## src/rtl/mips_reg_access_ctrl.sv

```systemverilog
// mips_sync_fifo: generic single-clock FIFO, head visible combinationally.
// Latency: a pushed entry is at the head the cycle after the push.
// Backpressure: pushes while full are dropped; pops while empty are ignored.
module mips_sync_fifo #(
  parameter int DEPTH = 2,
  parameter int WIDTH = 8
) (
  input  logic             clk,
  input  logic             rst,
  input  logic             i_push,
  input  logic [WIDTH-1:0] i_push_dat,
  input  logic             i_pop,
  output logic [WIDTH-1:0] o_head_dat,
  output logic             o_full,
  output logic             o_empty
);
  localparam int PW = $clog2(DEPTH);
  localparam int CW = PW + 1;

  logic [WIDTH-1:0] r_mem [DEPTH];
  logic [PW-1:0]    r_wr_ptr;
  logic [PW-1:0]    r_rd_ptr;
  logic [CW-1:0]    r_count;
  logic             w_push;
  logic             w_pop;

  assign w_push     = i_push && !o_full;
  assign w_pop      = i_pop && !o_empty;
  assign o_full     = (r_count == CW'(DEPTH));
  assign o_empty    = (r_count == '0);
  assign o_head_dat = r_mem[r_rd_ptr];

  // Pointers wrap naturally because DEPTH is a power of two.
  always_ff @(posedge clk) begin
    if (rst) begin
      r_wr_ptr <= '0;
      r_rd_ptr <= '0;
      r_count  <= '0;
      for (int i = 0; i < DEPTH; i++) r_mem[i] <= '0;
    end else begin
      if (w_push) begin
        r_mem[r_wr_ptr] <= i_push_dat;
        r_wr_ptr        <= r_wr_ptr + PW'(1);
      end
      if (w_pop) r_rd_ptr <= r_rd_ptr + PW'(1);
      r_count <= r_count + CW'(w_push) - CW'(w_pop);
    end
  end
endmodule

// mips_reg_access_ctrl: operand fetch with write bypass + write-back FIFO for an 8x32 regfile.
// Latency: response 3 cycles after request accept; a write-back commits the cycle after its push.
// Backpressure: req_ready only in IDLE, response held until rsp_ready, wb_ready while FIFO not full. Option: REG0_ZERO_EN.
module mips_reg_access_ctrl #(
  parameter int WB_DEPTH = 2,
  parameter int ADDR_W   = 3,
  parameter int DATA_W   = 32
) (
  input  logic              clk,
  input  logic              rst,
  input  logic              req_valid,
  output logic              req_ready,
  input  logic [ADDR_W-1:0] req_rs,
  input  logic [ADDR_W-1:0] req_rt,
  output logic              rsp_valid,
  input  logic              rsp_ready,
  output logic [DATA_W-1:0] rsp_rs_data,
  output logic [DATA_W-1:0] rsp_rt_data,
  input  logic              wb_valid,
  output logic              wb_ready,
  input  logic [ADDR_W-1:0] wb_reg,
  input  logic [DATA_W-1:0] wb_data,
  output logic [ADDR_W-1:0] read_reg_1,
  output logic [ADDR_W-1:0] read_reg_2,
  input  logic [DATA_W-1:0] read_data_1,
  input  logic [DATA_W-1:0] read_data_2,
  output logic [ADDR_W-1:0] write_reg,
  output logic [DATA_W-1:0] write_data,
  output logic              signal_reg_write
);
  typedef struct packed {
    logic [ADDR_W-1:0] wreg;
    logic [DATA_W-1:0] dat;
  } wb_t;

  typedef enum logic [1:0] {S_IDLE, S_ISSUE, S_CAPTURE, S_RESP} state_t;

  state_t            r_state;
  logic              r_req_ready;
  logic              r_rsp_valid;
  logic [ADDR_W-1:0] r_rd1;
  logic [ADDR_W-1:0] r_rd2;
  logic [DATA_W-1:0] r_rs_dat;
  logic [DATA_W-1:0] r_rt_dat;
  logic              r_byp1;
  logic              r_byp2;
  logic [DATA_W-1:0] r_byp1_dat;
  logic [DATA_W-1:0] r_byp2_dat;
  wb_t               r_wb_last;
  wb_t               w_wb_in;
  wb_t               w_head;
  logic              w_wb_push;
  logic              w_full;
  logic              w_empty;
  logic              w_commit;
  logic              w_hit1;
  logic              w_hit2;
  logic [DATA_W-1:0] w_op1;
  logic [DATA_W-1:0] w_op2;

  assign w_wb_in = '{wreg: wb_reg, dat: wb_data};

`ifdef REG0_ZERO_EN
  assign w_wb_push = wb_valid && (wb_reg != '0);
`else
  assign w_wb_push = wb_valid;
`endif

  mips_sync_fifo #(.DEPTH(WB_DEPTH), .WIDTH($bits(wb_t))) u_wb_fifo (
    .clk        (clk),
    .rst        (rst),
    .i_push     (w_wb_push),
    .i_push_dat (w_wb_in),
    .i_pop      (w_commit),
    .o_head_dat (w_head),
    .o_full     (w_full),
    .o_empty    (w_empty)
  );

  assign w_commit         = !w_empty;
  assign wb_ready         = !w_full;
  assign signal_reg_write = w_commit;
  assign write_reg        = w_commit ? w_head.wreg : r_wb_last.wreg;
  assign write_data       = w_commit ? w_head.dat  : r_wb_last.dat;

  // Write port keeps showing the last committed write while the FIFO is empty.
  always_ff @(posedge clk) begin
    if (rst)           r_wb_last <= '0;
    else if (w_commit) r_wb_last <= w_head;
  end

  assign w_hit1 = w_commit && (w_head.wreg == r_rd1);
  assign w_hit2 = w_commit && (w_head.wreg == r_rd2);

  always_comb begin
    w_op1 = read_data_1;
    w_op2 = read_data_2;
    if (r_byp1) w_op1 = r_byp1_dat;
    if (r_byp2) w_op2 = r_byp2_dat;
    if (w_hit1) w_op1 = w_head.dat;
    if (w_hit2) w_op2 = w_head.dat;
`ifdef REG0_ZERO_EN
    if (r_rd1 == '0) w_op1 = '0;
    if (r_rd2 == '0) w_op2 = '0;
`endif
  end

  always_ff @(posedge clk) begin
    if (rst) begin
      r_state     <= S_IDLE;
      r_req_ready <= 1'b1;
      r_rsp_valid <= 1'b0;
      r_rd1       <= '0;
      r_rd2       <= '0;
      r_rs_dat    <= '0;
      r_rt_dat    <= '0;
      r_byp1      <= 1'b0;
      r_byp2      <= 1'b0;
      r_byp1_dat  <= '0;
      r_byp2_dat  <= '0;
    end else begin
      case (r_state)
        S_IDLE: if (req_valid) begin
          r_rd1       <= req_rs;
          r_rd2       <= req_rt;
          r_req_ready <= 1'b0;
          r_state     <= S_ISSUE;
        end
        // The regfile samples this edge and returns pre-write data, so catch the write here.
        S_ISSUE: begin
          r_byp1  <= w_hit1;
          r_byp2  <= w_hit2;
          if (w_hit1) r_byp1_dat <= w_head.dat;
          if (w_hit2) r_byp2_dat <= w_head.dat;
          r_state <= S_CAPTURE;
        end
        S_CAPTURE: begin
          r_rs_dat    <= w_op1;
          r_rt_dat    <= w_op2;
          r_rsp_valid <= 1'b1;
          r_state     <= S_RESP;
        end
        S_RESP: if (rsp_ready) begin
          r_rsp_valid <= 1'b0;
          r_req_ready <= 1'b1;
          r_state     <= S_IDLE;
        end
        default: r_state <= S_IDLE;
      endcase
    end
  end

  assign req_ready   = r_req_ready;
  assign rsp_valid   = r_rsp_valid;
  assign rsp_rs_data = r_rs_dat;
  assign rsp_rt_data = r_rt_dat;
  assign read_reg_1  = r_rd1;
  assign read_reg_2  = r_rd2;
endmodule

```

## config.mk

```make
export PLATFORM = asap7
export DESIGN_NAME = mips_reg_access_ctrl
export DESIGN_NICKNAME = d
export VERILOG_FILES = /design/src/rtl/mips_reg_access_ctrl.sv
export SDC_FILE = /design/constraint.sdc
export NUM_CORES = 1
export LEC_CHECK = 0
export BUFFER_PORTS_ARGS = -buffer_cell BUFx2_ASAP7_75t_R
export CAP_MARGIN = 0
export CORE_MARGIN = 1
export CORE_UTILIZATION = 57
export CORNER = BC
export DETAILED_ROUTE_END_ITERATION = 7
export GPL_ROUTABILITY_DRIVEN = 1
export PLACE_DENSITY = 0.82
export SYNTH_ARGS = -nofsm -noshare
export SYNTH_HDL_FRONTEND = slang
export SYNTH_SLANG_ARGS = --single-unit
```

## constraint.sdc

```tcl
# times in ps, capacitances in fF
create_clock -name clk -period 220 [get_ports clk]
set_input_delay 44 -clock clk [delete_from_list [all_inputs] [get_ports clk]]
set_output_delay 44 -clock clk [all_outputs]
set_load 0.5 [all_outputs]
```

# Yosys cells after proc, flatten, opt, wreduce, memory -nomap -nowiden
# Memory sizes are Yosys's and may differ from the RTL's. A register that Yosys moved wholly into a read port is not among the register bits.
# Cells that the tools add are included.
# word_totals
elab_cells	69
mem_count	1
ramBits	70
out_inout_bits	109
register_bits	179
# op_classes
eq_ne	8
muxes	24
reduce_logical	16
addsub	4
# mem_list
memory	depth	width	read_ports	rd_ports_with_merged_regs	write_ports	line	rtl
u_wb_fifo.r_mem	2	35	1	1	2	20	logic [WIDTH-1:0] r_mem [DEPTH];
# ops
cell	n
32-bit 2-to-1 mux	5
35-bit 2-to-1 mux	1
35-bit OR reduction	1
1-bit 2-to-1 mux	12
2-bit AND reduction	5
2-bit case mux with 4 select lines	1
2-bit == test, second input constant	3
3-bit == test	2
2-bit zero test	2
2-bit 2-to-1 mux	2
2-bit inequality test, second input constant	2
1-bit case mux with 2 select lines	2
2-bit nonzero test	2
1-bit logical AND	3
3-bit 2-to-1 mux	1
3-bit AND reduction	1
1-bit adder, second input constant	2
2-bit by 1-bit adder with 2-bit output	1
2-bit by 1-bit == test with 1-bit output, second input constant	1
1-bit zero test	2
2-bit by 1-bit subtractor with 2-bit output	1

# Logic depth before layout (Yosys ltp)
# Gate-level depths: netlist of the first run.
# logic_depth
depth_word	8
ltp_mapped	9

# By module
# Synthesis of the first run repeated with hierarchy kept, for this count alone.
# hier_totals
cells_unflattened	1386
hier_area_um2	172.161
# by_module_without_submodules
mod	instances	cells_per_inst	area_per_inst_um2
mips_reg_access_ctrl	1	1043	127.488
mips_sync_fifo	1	343	44.673

# Worst setup path before layout of the first run
# Ideal clock, no wire load.
# synth_path
path_kind	register to register
from	reg with a tool-made name
to	reg r_rs_dat[0] (netlist: rsp_rs_data[0])
path_stages_with_launch	10
arrival_ps	191.6
slack_ps	13.0
synth_period_minus_slack_ps	207.0
path_cell_list	DFFHQNx1 -> BUFx6f -> AND2x2 -> AO21x2 -> XNOR2x1 -> AND4x1 -> BUFx6f -> BUFx3 -> OR2x2 -> AO32x1
# synth_rtl
item	line	rtl
to (signal assigned)	188	r_rs_dat <= w_op1;
to (decl)	93	logic [DATA_W-1:0] r_rs_dat;

==> summary.md, run 1 <==
| Metric | Value |
|---|---|
| Hold WS | `3.12 ps` |
| Most frequent cells in the layout | `BUFx2, DFFHQNx1, AO21x1` |
| # DRC | `0` |
| Pin count of the biggest net entering global routing | `110` |
| Total gr overflow | `0` |
| Critical path's largest stage delay | `about 48 ps` |
| Leak | `between 0.1 and 0.15 uW` |
| P_int | `~3200 uW` |
| Syn Area/Cell | `0.133 sq um` |
| Min setup slack post-route | `-63.5 ps` |
| Clock power frac | `32.3%` |
| MaxCap Viol Count | `0` |
| Site Rows | `64` |
| CTS tree | `done` |
| Power share of the combinational group | `between 20% and 30%` |
| Final ANT Viol Nets | `0` |
| Num CTS Buffers | `28` |
| Max-slew violations | `0` |
| Root buf cell | `BUFx4` |
| Initial core utilization | `a little under three fifths` |
| NetSw | `between 1000 and 1500 uW` |
| Register area share after synthesis | `42.4%` |
| R2R depth | `9` |
| Initial DRC count | `299` |
| Global-route wire length before repair | `6050 um` |
| Worst Path Max Fanout | `6` |
| Setup TNS | `-3775 ps` |
| Drt pass-1 iters | `4` |
| Die height | `slightly below 20 um` |
| Final WL | `a little over 4000 um` |
| Status | `finished with violations` |
| Cell Area, Synth | `about 170 sq um` |
| Reg power frac | `44.6%` |
| Worst Path Required | `~180 ps` |
| Slowest-stage cell, CP | `DFFHQNx2` |
| GRT Total Usage | `between 10 and 15%` |
| RSZ-0062 raised after global routing | `true` |
| Via Count | `13300` |
| H-tree lvl count | `1` |
| Worst-path clk slew | `around 15 ps` |
| Synth top area share | `between 40 and 50%` |
| Ports | `219` |
| Failing checks | `negative setup slack` |
| Die area | `between 300 and 400 sq um` |
| Clk_skew | `roughly 6.5 ps` |
| Pwr Total | `about 4300 uW` |
| Vias per cell | `slightly above 7` |
| Clock Path Buffers | `3` |
| Share of layout cells above drive strength 1 | `44.6%` |
| Peak Freq | `between 3000 and 4000 MHz` |
| Core Area | `~300 sq um` |
| HPWL after detailed placement | `2620 um` |
| Post-Synthesis Cells | `1296` |
| Critical Path Stages | `7` |
| Crit-path leading delay family | `buffers and inverters` |
| Cell taking the most area after synthesis | `DFFHQNx1` |
| Peak VDD IR | `~0.0057 V` |
| IO Port Bufs | `about 220` |
| Core Util, Final | `71.8%` |
| Final hold vios | `0` |
| Synth cell types | `26` |
| Synth area leaders | `DFFHQNx1, AO21x1, NOR3x1` |
| # clock sinks | `250` |
| Seq cells post-synth | `250` |
| Area grow syn2layout | `25.1%` |
| Post-Syn Nets | `about 1400` |
| Actual slew at the worst max-slew pin | `roughly 160 ps` |
| Warnings, synthesis | `1` |
| Vias in the first global route | `12000` |
| Tmin final | `284 ps` |
| Wire per inst | `about 2.2 um` |
| Slew headroom | `approximately 50%` |
| Crit path buf inv count | `3` |
| CP Launch Type | `flip-flop` |
| Worst skew pair latency | `approximately 75 ps` |
| Final Wtd Congestion | `between 0.5 and 0.6` |
| Hold Crit Depth | `4` |
| Worst min-delay path category | `in2reg` |
| Commonest non-fill, non-tap cell in the layout | `BUFx2` |
| Setup Crit Path Kind | `reg2out` |
| Sw Ratio | `a little over a quarter` |
| Crit. End Element | `output port` |
| ANT cells | `0` |
| Part of the cycle the worst path needs | `129%` |
| Die W | `roughly 19 um` |
| Critical Path AT | `between 200 and 250 ps` |
| R2r setup slk | `-20 ps` |
| Pwr dens | `~20000 mW/mm^2` |
| Crit-path cells | `BUFx6f > BUFx6f > AND2x2 > AO21x1 > AO21x1 > OAI21x1 > BUFx3` |
| Fin nets | `around 1800` |
| Final setup viols | `approximately 170` |
power by group through the flow:
stage / combinational [uW] / sequential (uW) / clock [uW]
2_1_floorplan: 594 / 1960 / 0
3_3_place_gp: 821 / 1970 / 0
3_5_place_dp: 828 / 1970 / 0
4_1_cts: 946 / 1920 / 1390
5_1_grt: 1030 / 1920 / 1450
6_report: 994 / 1920 / 1390
state kept, by name, summed over array words and instances, names as in the netlist, 3 cells and up, named ones only:
| register | count |
|---|---|
| u_wb_fifo.r_mem | 70 |
| r_wb_last | 35 |
| read_reg_1 | 3 |
| r_byp2_dat | 32 |
| rsp_rt_data | 32 |
| r_byp1_dat | 32 |
| rsp_rs_data | 32 |
| read_reg_2 | 3 |
worst min-delay path: stages:
cell	delay, ps
BUFx2	10
BUFx2	13
NOR2x1	6
OA21x2	16
metrics by stage:
stage | cells | setup WS, ps | instance area, sq um
global placement | 1610 | -2.88 | 191
floorplan | 1296 | 13.0 | 172
detailed placement | 1610 | -6.02 | 191
CTS | 1786 | -56.2 | 210
global route | 1831 | -70.6 | 215
finish | 1831 | -63.5 | 215
layout make-up:
type                            instances  area [sq um]
Clock buffer                           49          6.97
Clock inverter                          2         0.146
Fill cell                            1425          84.4
Inverter                               81          3.59
Multi-Input combinational cell        851          86.4
Sequential cell                       250          73.0
Tap cell                              128          3.73
Timing Repair Buffer                  470          41.3
path summary, 6_finish.rpt:
| kind | startpoint | end |
|---|---|---|
| max | flip-flop | write_data[25] |
| max reg2reg | flip-flop | r_byp1_dat[27]$_SDFFE_PP0P_ |
| min | rsp_ready | r_state[0]$_SDFFE_PP0P_ |
| min reg2reg | rsp_rs_data[7]$_SDFFE_PP0P_ | rsp_rs_data[7]$_SDFFE_PP0P_ |
Yosys cell counts:
| cell type | instances |
|---|---|
| OAI21x1 | 70 |
| XNOR2x1 | 6 |
| AND3x1 | 2 |
| OR3x1 | 2 |
| AO21x1 | 198 |
| AND2x2 | 74 |
| BUFx6f | 5 |
| INVx1 | 80 |
| AO22x1 | 1 |
| OA211x2 | 42 |
| XNOR2x2 | 1 |
| BUFx3 | 8 |
| NAND2x1 | 112 |
| INVx3 | 1 |
| AND4x1 | 4 |
| OR2x2 | 66 |
| OA21x2 | 39 |
| DFFHQNx1 | 250 |
| NOR3x1 | 64 |
| AO32x1 | 64 |
| NOR2x1 | 99 |
| BUFx12f | 4 |
| AO21x2 | 3 |
| AOI21x1 | 3 |
| BUFx4f | 6 |
| BUFx2 | 92 |
layer usage:
metal,wire length [um],GRT usage [%],vias up,share of wire (%)
M1,-,-,5144,-
M2,1490,30.3,7022,37
M3,1920,24.8,933,47
M4,500,3.21,170,12
M5,148,2.98,0,3.6
M6,0,0,0,0
M7,0,0,-,0
cells by family (layout without fill, tap and decap cells):
logic type	Yosys count	count (layout)	synth area share, %
flops	250	250	42.4
xor+xnor	7	7	0.704
simple gates	423	424	24.3
buf+inv	196	602	7.83
compound gates	420	420	24.8
repair_timing:
item                       CTS  global route
hold buffers                82            25
hold endpoints to repair    81            26
cloned                      16             6
pin swaps                    9            15
setup endpoints to repair   71           166
setup buffers               27            14
gates resized for setup     81            24
No activity file was read; power rests on OpenSTA's default activity.
==> run 2: changes to the inputs <==
--- a/config.mk
+++ b/config.mk
@@ -5,14 +5,16 @@
 export SDC_FILE = /design/constraint.sdc
 export NUM_CORES = 1
 export LEC_CHECK = 0
+export ABC_CLOCK_PERIOD_IN_PS = 350
 export BUFFER_PORTS_ARGS = -buffer_cell BUFx2_ASAP7_75t_R
 export CAP_MARGIN = 0
 export CORE_MARGIN = 1
-export CORE_UTILIZATION = 57
+export CORE_UTILIZATION = 62
 export CORNER = BC
 export DETAILED_ROUTE_END_ITERATION = 7
 export GPL_ROUTABILITY_DRIVEN = 1
-export PLACE_DENSITY = 0.82
+export PLACE_DENSITY = 0.88
+export SETUP_SLACK_MARGIN = 2.0
 export SYNTH_ARGS = -nofsm -noshare
 export SYNTH_HDL_FRONTEND = slang
 export SYNTH_SLANG_ARGS = --single-unit
==> constraint.sdc (replaced) <==
# times in ps, capacitances in fF
create_clock -name clk -period 350 [get_ports clk]
set_input_delay 70 -clock clk [delete_from_list [all_inputs] [get_ports clk]]
set_output_delay 70 -clock clk [all_outputs]
set_load 0.5 [all_outputs]
==> run 2 against run 1 <==
Compared with the run above:
- the flow now finishes without violations
- via count decreased by 8.3%
- worst hold slack gained 9.0 ps
- clock skew down 0.96 ps
- sequential power decreased by 37%
- first-iteration DRC count grew 1.7%
- cell area down 10%
- combinational power is 52% lower
- critical endpoint is now write_data[10]
==> summary.md, run 2 (synthesis gave the netlist of run 1 again) <==
| Metric | Value |
|---|---|
| Worst skew pair latency | `approximately 73 ps` |
| Final setup viols | `0` |
| R2r setup slk | `slightly below 60 ps` |
| Root buf cell | `BUFx4` |
| HPWL after detailed placement | `approximately 2600 um` |
| Die W | `around 19 um` |
| Initial core utilization | `between 60 and 70%` |
| R2r endpoint | `rsp_rs_data[15]$_SDFFE_PP0P_` |
| Post-layout instance area | `approximately 190 sq um` |
| CTS tree | `done` |
| Slew headroom | `between 40% and 50%` |
| Setup Crit Path Kind | `reg2out` |
| Max-slew violations | `0` |
| Share of layout cells above drive strength 1 | `approximately 37%` |
| Part of the cycle the worst path needs | `a little over nine tenths` |
| Final hold vios | `0` |
| RSZ-0062 raised after global routing | `false` |
| Commonest non-fill, non-tap cell in the layout | `DFFHQNx1` |
| Hold buffers post-CTS | `0` |
| Clock Path Buffers | `3` |
| Worst Path Required | `280 ps` |
| Wire per inst | `around 2.3 um` |
| Area grow syn2layout | `12.0%` |
| Drt pass-1 iters | `4` |
| Global-route wire length before repair | `around 5600 um` |
| # clock sinks | `250` |
| Dpl cell area | `approximately 190 sq um` |
| Num CTS Buffers | `28` |
| Leak | `~0.12 uW` |
| M4 wire len | `~470 um` |
| Pwr Total | `around 2600 uW` |
| Most frequent cells in the layout | `DFFHQNx1, BUFx2, AO21x1` |
| Min-delay src | `wb_data[0]` |
| ANT cells | `0` |
| Vias in the first global route | `between 10000 and 15000` |
| Largest register FFs | `70` |
| Worst Path Max Fanout | `28` |
| Peak VDD IR | `roughly 0.008 V` |
| Final ANT Viol Nets | `0` |
| Final WL | `about 3600 um` |
| Die height | `about 19 um` |
| Pin count of the biggest net entering global routing | `between 80 and 90` |
| Ports | `approximately 220` |
| Site Rows | `61` |
| Area of the multi-input gates | `around 86 sq um` |
| Worst r2r src | `u_wb_fifo.r_count[1]$_SDFF_PP0_` |
| Core Area | `273 sq um` |
| CP Launch Type | `flip-flop` |
| MaxCap Viol Count | `0` |
| IO Port Bufs | `between 200 and 250` |
| Vias per cell | `between 7 and 8` |
| # DRC | `0` |
| Critical Path AT | `around 270 ps` |
| Reg with most FFs | `u_wb_fifo.r_mem` |
| Post-CTS Setup Bufs | `0` |
| Clk_skew | `about 5.5 ps` |
| M2 wire length | `between 1000 and 1500 um` |
| Crit. End Element | `output port` |
| Die area | `roughly 350 sq um` |
| Final Wtd Congestion | `0.558` |
| FILL cells | `1337` |
| Actual slew at the worst max-slew pin | `roughly 180 ps` |
| Hold Crit Depth | `2` |
| GRT Total Usage | `12.3%` |
| DR WL M3 | `between 1500 and 2000 um` |
| Status | `finished clean` |
| Initial DRC count | `around 300` |
| R2R depth | `6` |
| Setup TNS | `0 ps` |
| Tmin final | `between 300 and 400 ps` |
| Fin nets | `about 1600` |
| Total gr overflow | `0` |
| Pwr dens | `approximately 13000 mW/mm^2` |
| Worst min-delay path category | `in2reg` |
| Seq. cell area | `between 70 and 80 sq um` |
| Max Used Layer | `M5` |
| Peak Freq | `roughly 3000 MHz` |
| Via Count | `between 10000 and 15000` |
| H-tree lvl count | `1` |
| Leading registers by flop count | `u_wb_fifo.r_mem: 70 flops, r_wb_last: 35 flops` |
| Hold path endpoint | `u_wb_fifo.r_mem[1][0]$_SDFFCE_PN0P_` |
| Worst-path clk slew | `13 ps` |
==> run 2: area by class of cell <==
cell class / instances / area share (%)
timing repair buffer: 248 / 10.1
tap: 122 / 1.85
multi-input combinational: 850 / 44.6
sequential: 250 / 37.9
inverter: 81 / 1.86
clock buffer: 52 / 3.79
==> run 2: worst max-delay path by stage <==
stage               slack, ps  depth (start not counted)                      endpoint                            start
floorplan                 141                          6                 write_data[0]                        flip-flop
global placement           84                          6                write_data[23]                        flip-flop
detailed placement         75                          6  rsp_rs_data[19]$_SDFFE_PP0P_  u_wb_fifo.r_count[1]$_SDFF_PP0_
CTS                         3                          6                write_data[15]                        flip-flop
global route                4                          6                write_data[10]                        flip-flop
finish                     14                          6                write_data[10]                        flip-flop
==> run 2: timing repair <==
item                                   in CTS  in global routing
setup endpoints to repair                   0                 26
endpoints found under the hold margin       0                  0
gates resized for setup                     0                 19
==> run 2: stage by stage <==
step	utilization [%]	worst slack, ps	hold slack, ps	std cells
final	70.5	14.1	12.1	1603
after global routing	70.5	3.83	7.80	1603
after CTS	70.4	3.03	9.61	1603
after detailed placement	67.8	75.0	43.3	1551
after global placement	67.8	83.7	43.1	1551
after floorplan	-	141	42.7	1296
==> run 2: critical path, cell delays in order, from the launching register on <==
cell	delay [ps]
DFFHQNx2	56
BUFx4f	29
AND2x2	23
AO21x1	27
AO21x1	24
OAI21x1	8
BUFx2	16
==> run 2: report_power, final <==
group / leakage (uW) / internal [uW] / switching, uW
Clock: 0.00599 / 502 / 383
Sequential: 0.0410 / 1170 / 39.7
Combinational: 0.0751 / 234 / 244
==> run 2: per-layer routing <==
metal / vias to the layer above / track usage, %
M1: 4698 / -
M2: 6440 / 29.8
M3: 871 / 24.3
M4: 157 / 3.26
M5: 0 / 2.78
M6: 0 / 0
M7: - / 0
==> run 3: changes to the inputs <==
--- a/config.mk
+++ b/config.mk
@@ -8,6 +8,7 @@
 export ABC_CLOCK_PERIOD_IN_PS = 350
 export BUFFER_PORTS_ARGS = -buffer_cell BUFx2_ASAP7_75t_R
 export CAP_MARGIN = 0
+export CORE_ASPECT_RATIO = 1.1
 export CORE_MARGIN = 1
 export CORE_UTILIZATION = 62
 export CORNER = BC
==> run 3 against run 2 <==
Compared with the run above:
- first-iteration DRC count is 2.0% higher
- non-clock buffer count is 1 higher
- sequential power hardly changed
- critical path type unchanged
- largest cell class unchanged
- largest power group unchanged
==> summary.md, run 3 (synthesis gave the netlist of run 1 again) <==
| Metric | Value |
|---|---|
| Ports | `approximately 220` |
| Area grow syn2layout | `11.6%` |
| Clock Path Buffers | `3` |
| GRT Total Usage | `about an eighth` |
| Core Area | `between 200 and 300 sq um` |
| Peak Freq | `~3000 MHz` |
| Setup Crit Path Kind | `reg2out` |
| Commonest non-fill, non-tap cell in the layout | `DFFHQNx1` |
| Die area | `approximately 350 sq um` |
| Vias in the first global route | `11100` |
| Pin count of the biggest net entering global routing | `between 80 and 90` |
| Part of the cycle the worst path needs | `approximately 95%` |
| Core Util, Final | `70.2%` |
| Drt pass-1 iters | `4` |
| Peak VDD IR | `between 0.006 and 0.007 V` |
| CP Launch Type | `flip-flop` |
| Num CTS Buffers | `28` |
| Leak | `approximately 0.12 uW` |
| Status | `finished clean` |
| Setup TNS | `0 ps` |
| Final setup viols | `0` |
| IO Port Bufs | `between 200 and 250` |
| M2 wire length | `between 1000 and 1500 um` |
| Worst Path Max Fanout | `20` |
| Largest register FFs | `70` |
| Vias per cell | `7.50` |
| Slew headroom | `a little over two fifths` |
| # clock sinks | `250` |
| Max-slew violations | `0` |
| Global-route wire length before repair | `about 5600 um` |
| Final Wtd Congestion | `0.558` |
| Crit. End Element | `output port` |
| Min-delay src | `wb_valid` |
| Worst skew pair latency | `roughly 74 ps` |
| M4 wire len | `around 410 um` |
| Hold buffers post-CTS | `0` |
| Leading registers by flop count | `u_wb_fifo.r_mem: 70 flops, r_wb_last: 35 flops` |
| RSZ-0062 raised after global routing | `false` |
| Most frequent cells in the layout | `DFFHQNx1, BUFx2, AO21x1` |
| Slowest-stage cell, CP | `DFFHQNx1` |
| Tmin final | `approximately 330 ps` |
| ANT cells | `0` |
| MaxCap Viol Count | `0` |
| Final ANT Viol Nets | `0` |
| Post-CTS Setup Bufs | `0` |
| Via Count | `~12000` |
| Critical path's largest stage delay | `between 40 and 50 ps` |
| HPWL after detailed placement | `between 2000 and 3000 um` |
| Root buf cell | `BUFx4` |
| H-tree lvl count | `1` |
| Die W | `17.9 um` |
| Crit path buf inv count | `3` |
| Worst min-delay path category | `in2reg` |
| Initial DRC count | `just over 300` |
| Site Rows | `64` |
| # DRC | `0` |
| Worst-path clk slew | `roughly 12 ps` |
| Critical Path AT | `roughly 260 ps` |
| Fin nets | `1570` |
| Crit-path cells | `INVx3 > BUFx3 > AO21x1 > AO21x1 > OAI21x1 > BUFx2` |
| Crit-path leading delay family | `buffers and inverters` |
| Reg with most FFs | `u_wb_fifo.r_mem` |
| Pwr Total | `between 2000 and 3000 uW` |
| DR WL M3 | `1650 um` |
| Post-CTS Resized | `0` |
| FILL cells | `~1400` |
| Actual slew at the worst max-slew pin | `184 ps` |
| Share of layout cells above drive strength 1 | `between 30% and 40%` |
| Worst Path Required | `roughly 280 ps` |
| Total gr overflow | `0` |
| CTS tree | `done` |
| Crit-path most repeated cell | `AO21x1` |
| Final hold vios | `0` |
| Wire per inst | `approximately 2.2 um` |
| Die height | `between 15 and 20 um` |
| Initial core utilization | `62.9%` |
| Clk_skew | `between 5 and 6 ps` |
| Pwr dens | `13200 mW/mm^2` |
| Final WL | `~3500 um` |
[run 3: per-layer routing]
metal | GRT usage [%] | share of wire [%]
M2 | 29.3 | 37
M6 | 0 | 0.085
M5 | 3.36 | 4.6
M3 | 23.2 | 47
M7 | 0 | 0
M4 | 3.12 | 12
[run 3: cell type report]
| cell class | count | area, sq um | share of cell area, % |
|---|---|---|---|
| clock buffers | 44 | 6.60 | 3.44 |
| well taps | 128 | 3.73 | 1.95 |
| flip-flops and latches | 250 | 72.9 | 38.0 |
| multi-input cells | 850 | 85.6 | 44.6 |
| repair buffers | 249 | 19.4 | 10.1 |
| inverters | 81 | 3.59 | 1.87 |
[run 3: path summary, 6_finish.rpt]
| check | end | slack (ps) | depth (start not counted) |
|---|---|---|---|
| worst min-delay path | u_wb_fifo.r_count[0]$_SDFF_PP0_ | 11 | 3 |
| worst max-delay path | write_data[14] | 17 | 6 |
| worst min register to register | rsp_rs_data[6]$_SDFFE_PP0P_ | 43 | 2 |
| worst max register to register | rsp_rt_data[19]$_SDFFE_PP0P_ | 72 | 8 |
[run 3: worst register-to-register path, delay by kind of cell (launching register included)]
kind                   cells  stage delay (ps)
AO/OA/AOI/OAI              2               34
XOR/XNOR                   1               19
buffers and inverters      2               66
flip-flops                 1               49
AND/OR/NAND/NOR            3               98
[run 3: through the flow]
step           cells  hold WS, ps  cell area [sq um]  setup WS, ps
3_5_place_dp    1558         43.4                185          74.0
2_1_floorplan   1296         42.7                172           141
4_1_cts         1602         8.97                192          18.5
6_report        1602         10.7                192          16.8
3_3_place_gp    1558         43.1                185          77.5
5_1_grt         1602         5.56                192          7.40
[run 3: power by group]
group / leakage (uW) / switching, uW / internal [uW]
clock network: 0.00557 / 372 / 470
logic: 0.0748 / 244 / 229
registers: 0.0410 / 38.3 / 1170
total: 0.121 / 655 / 1870
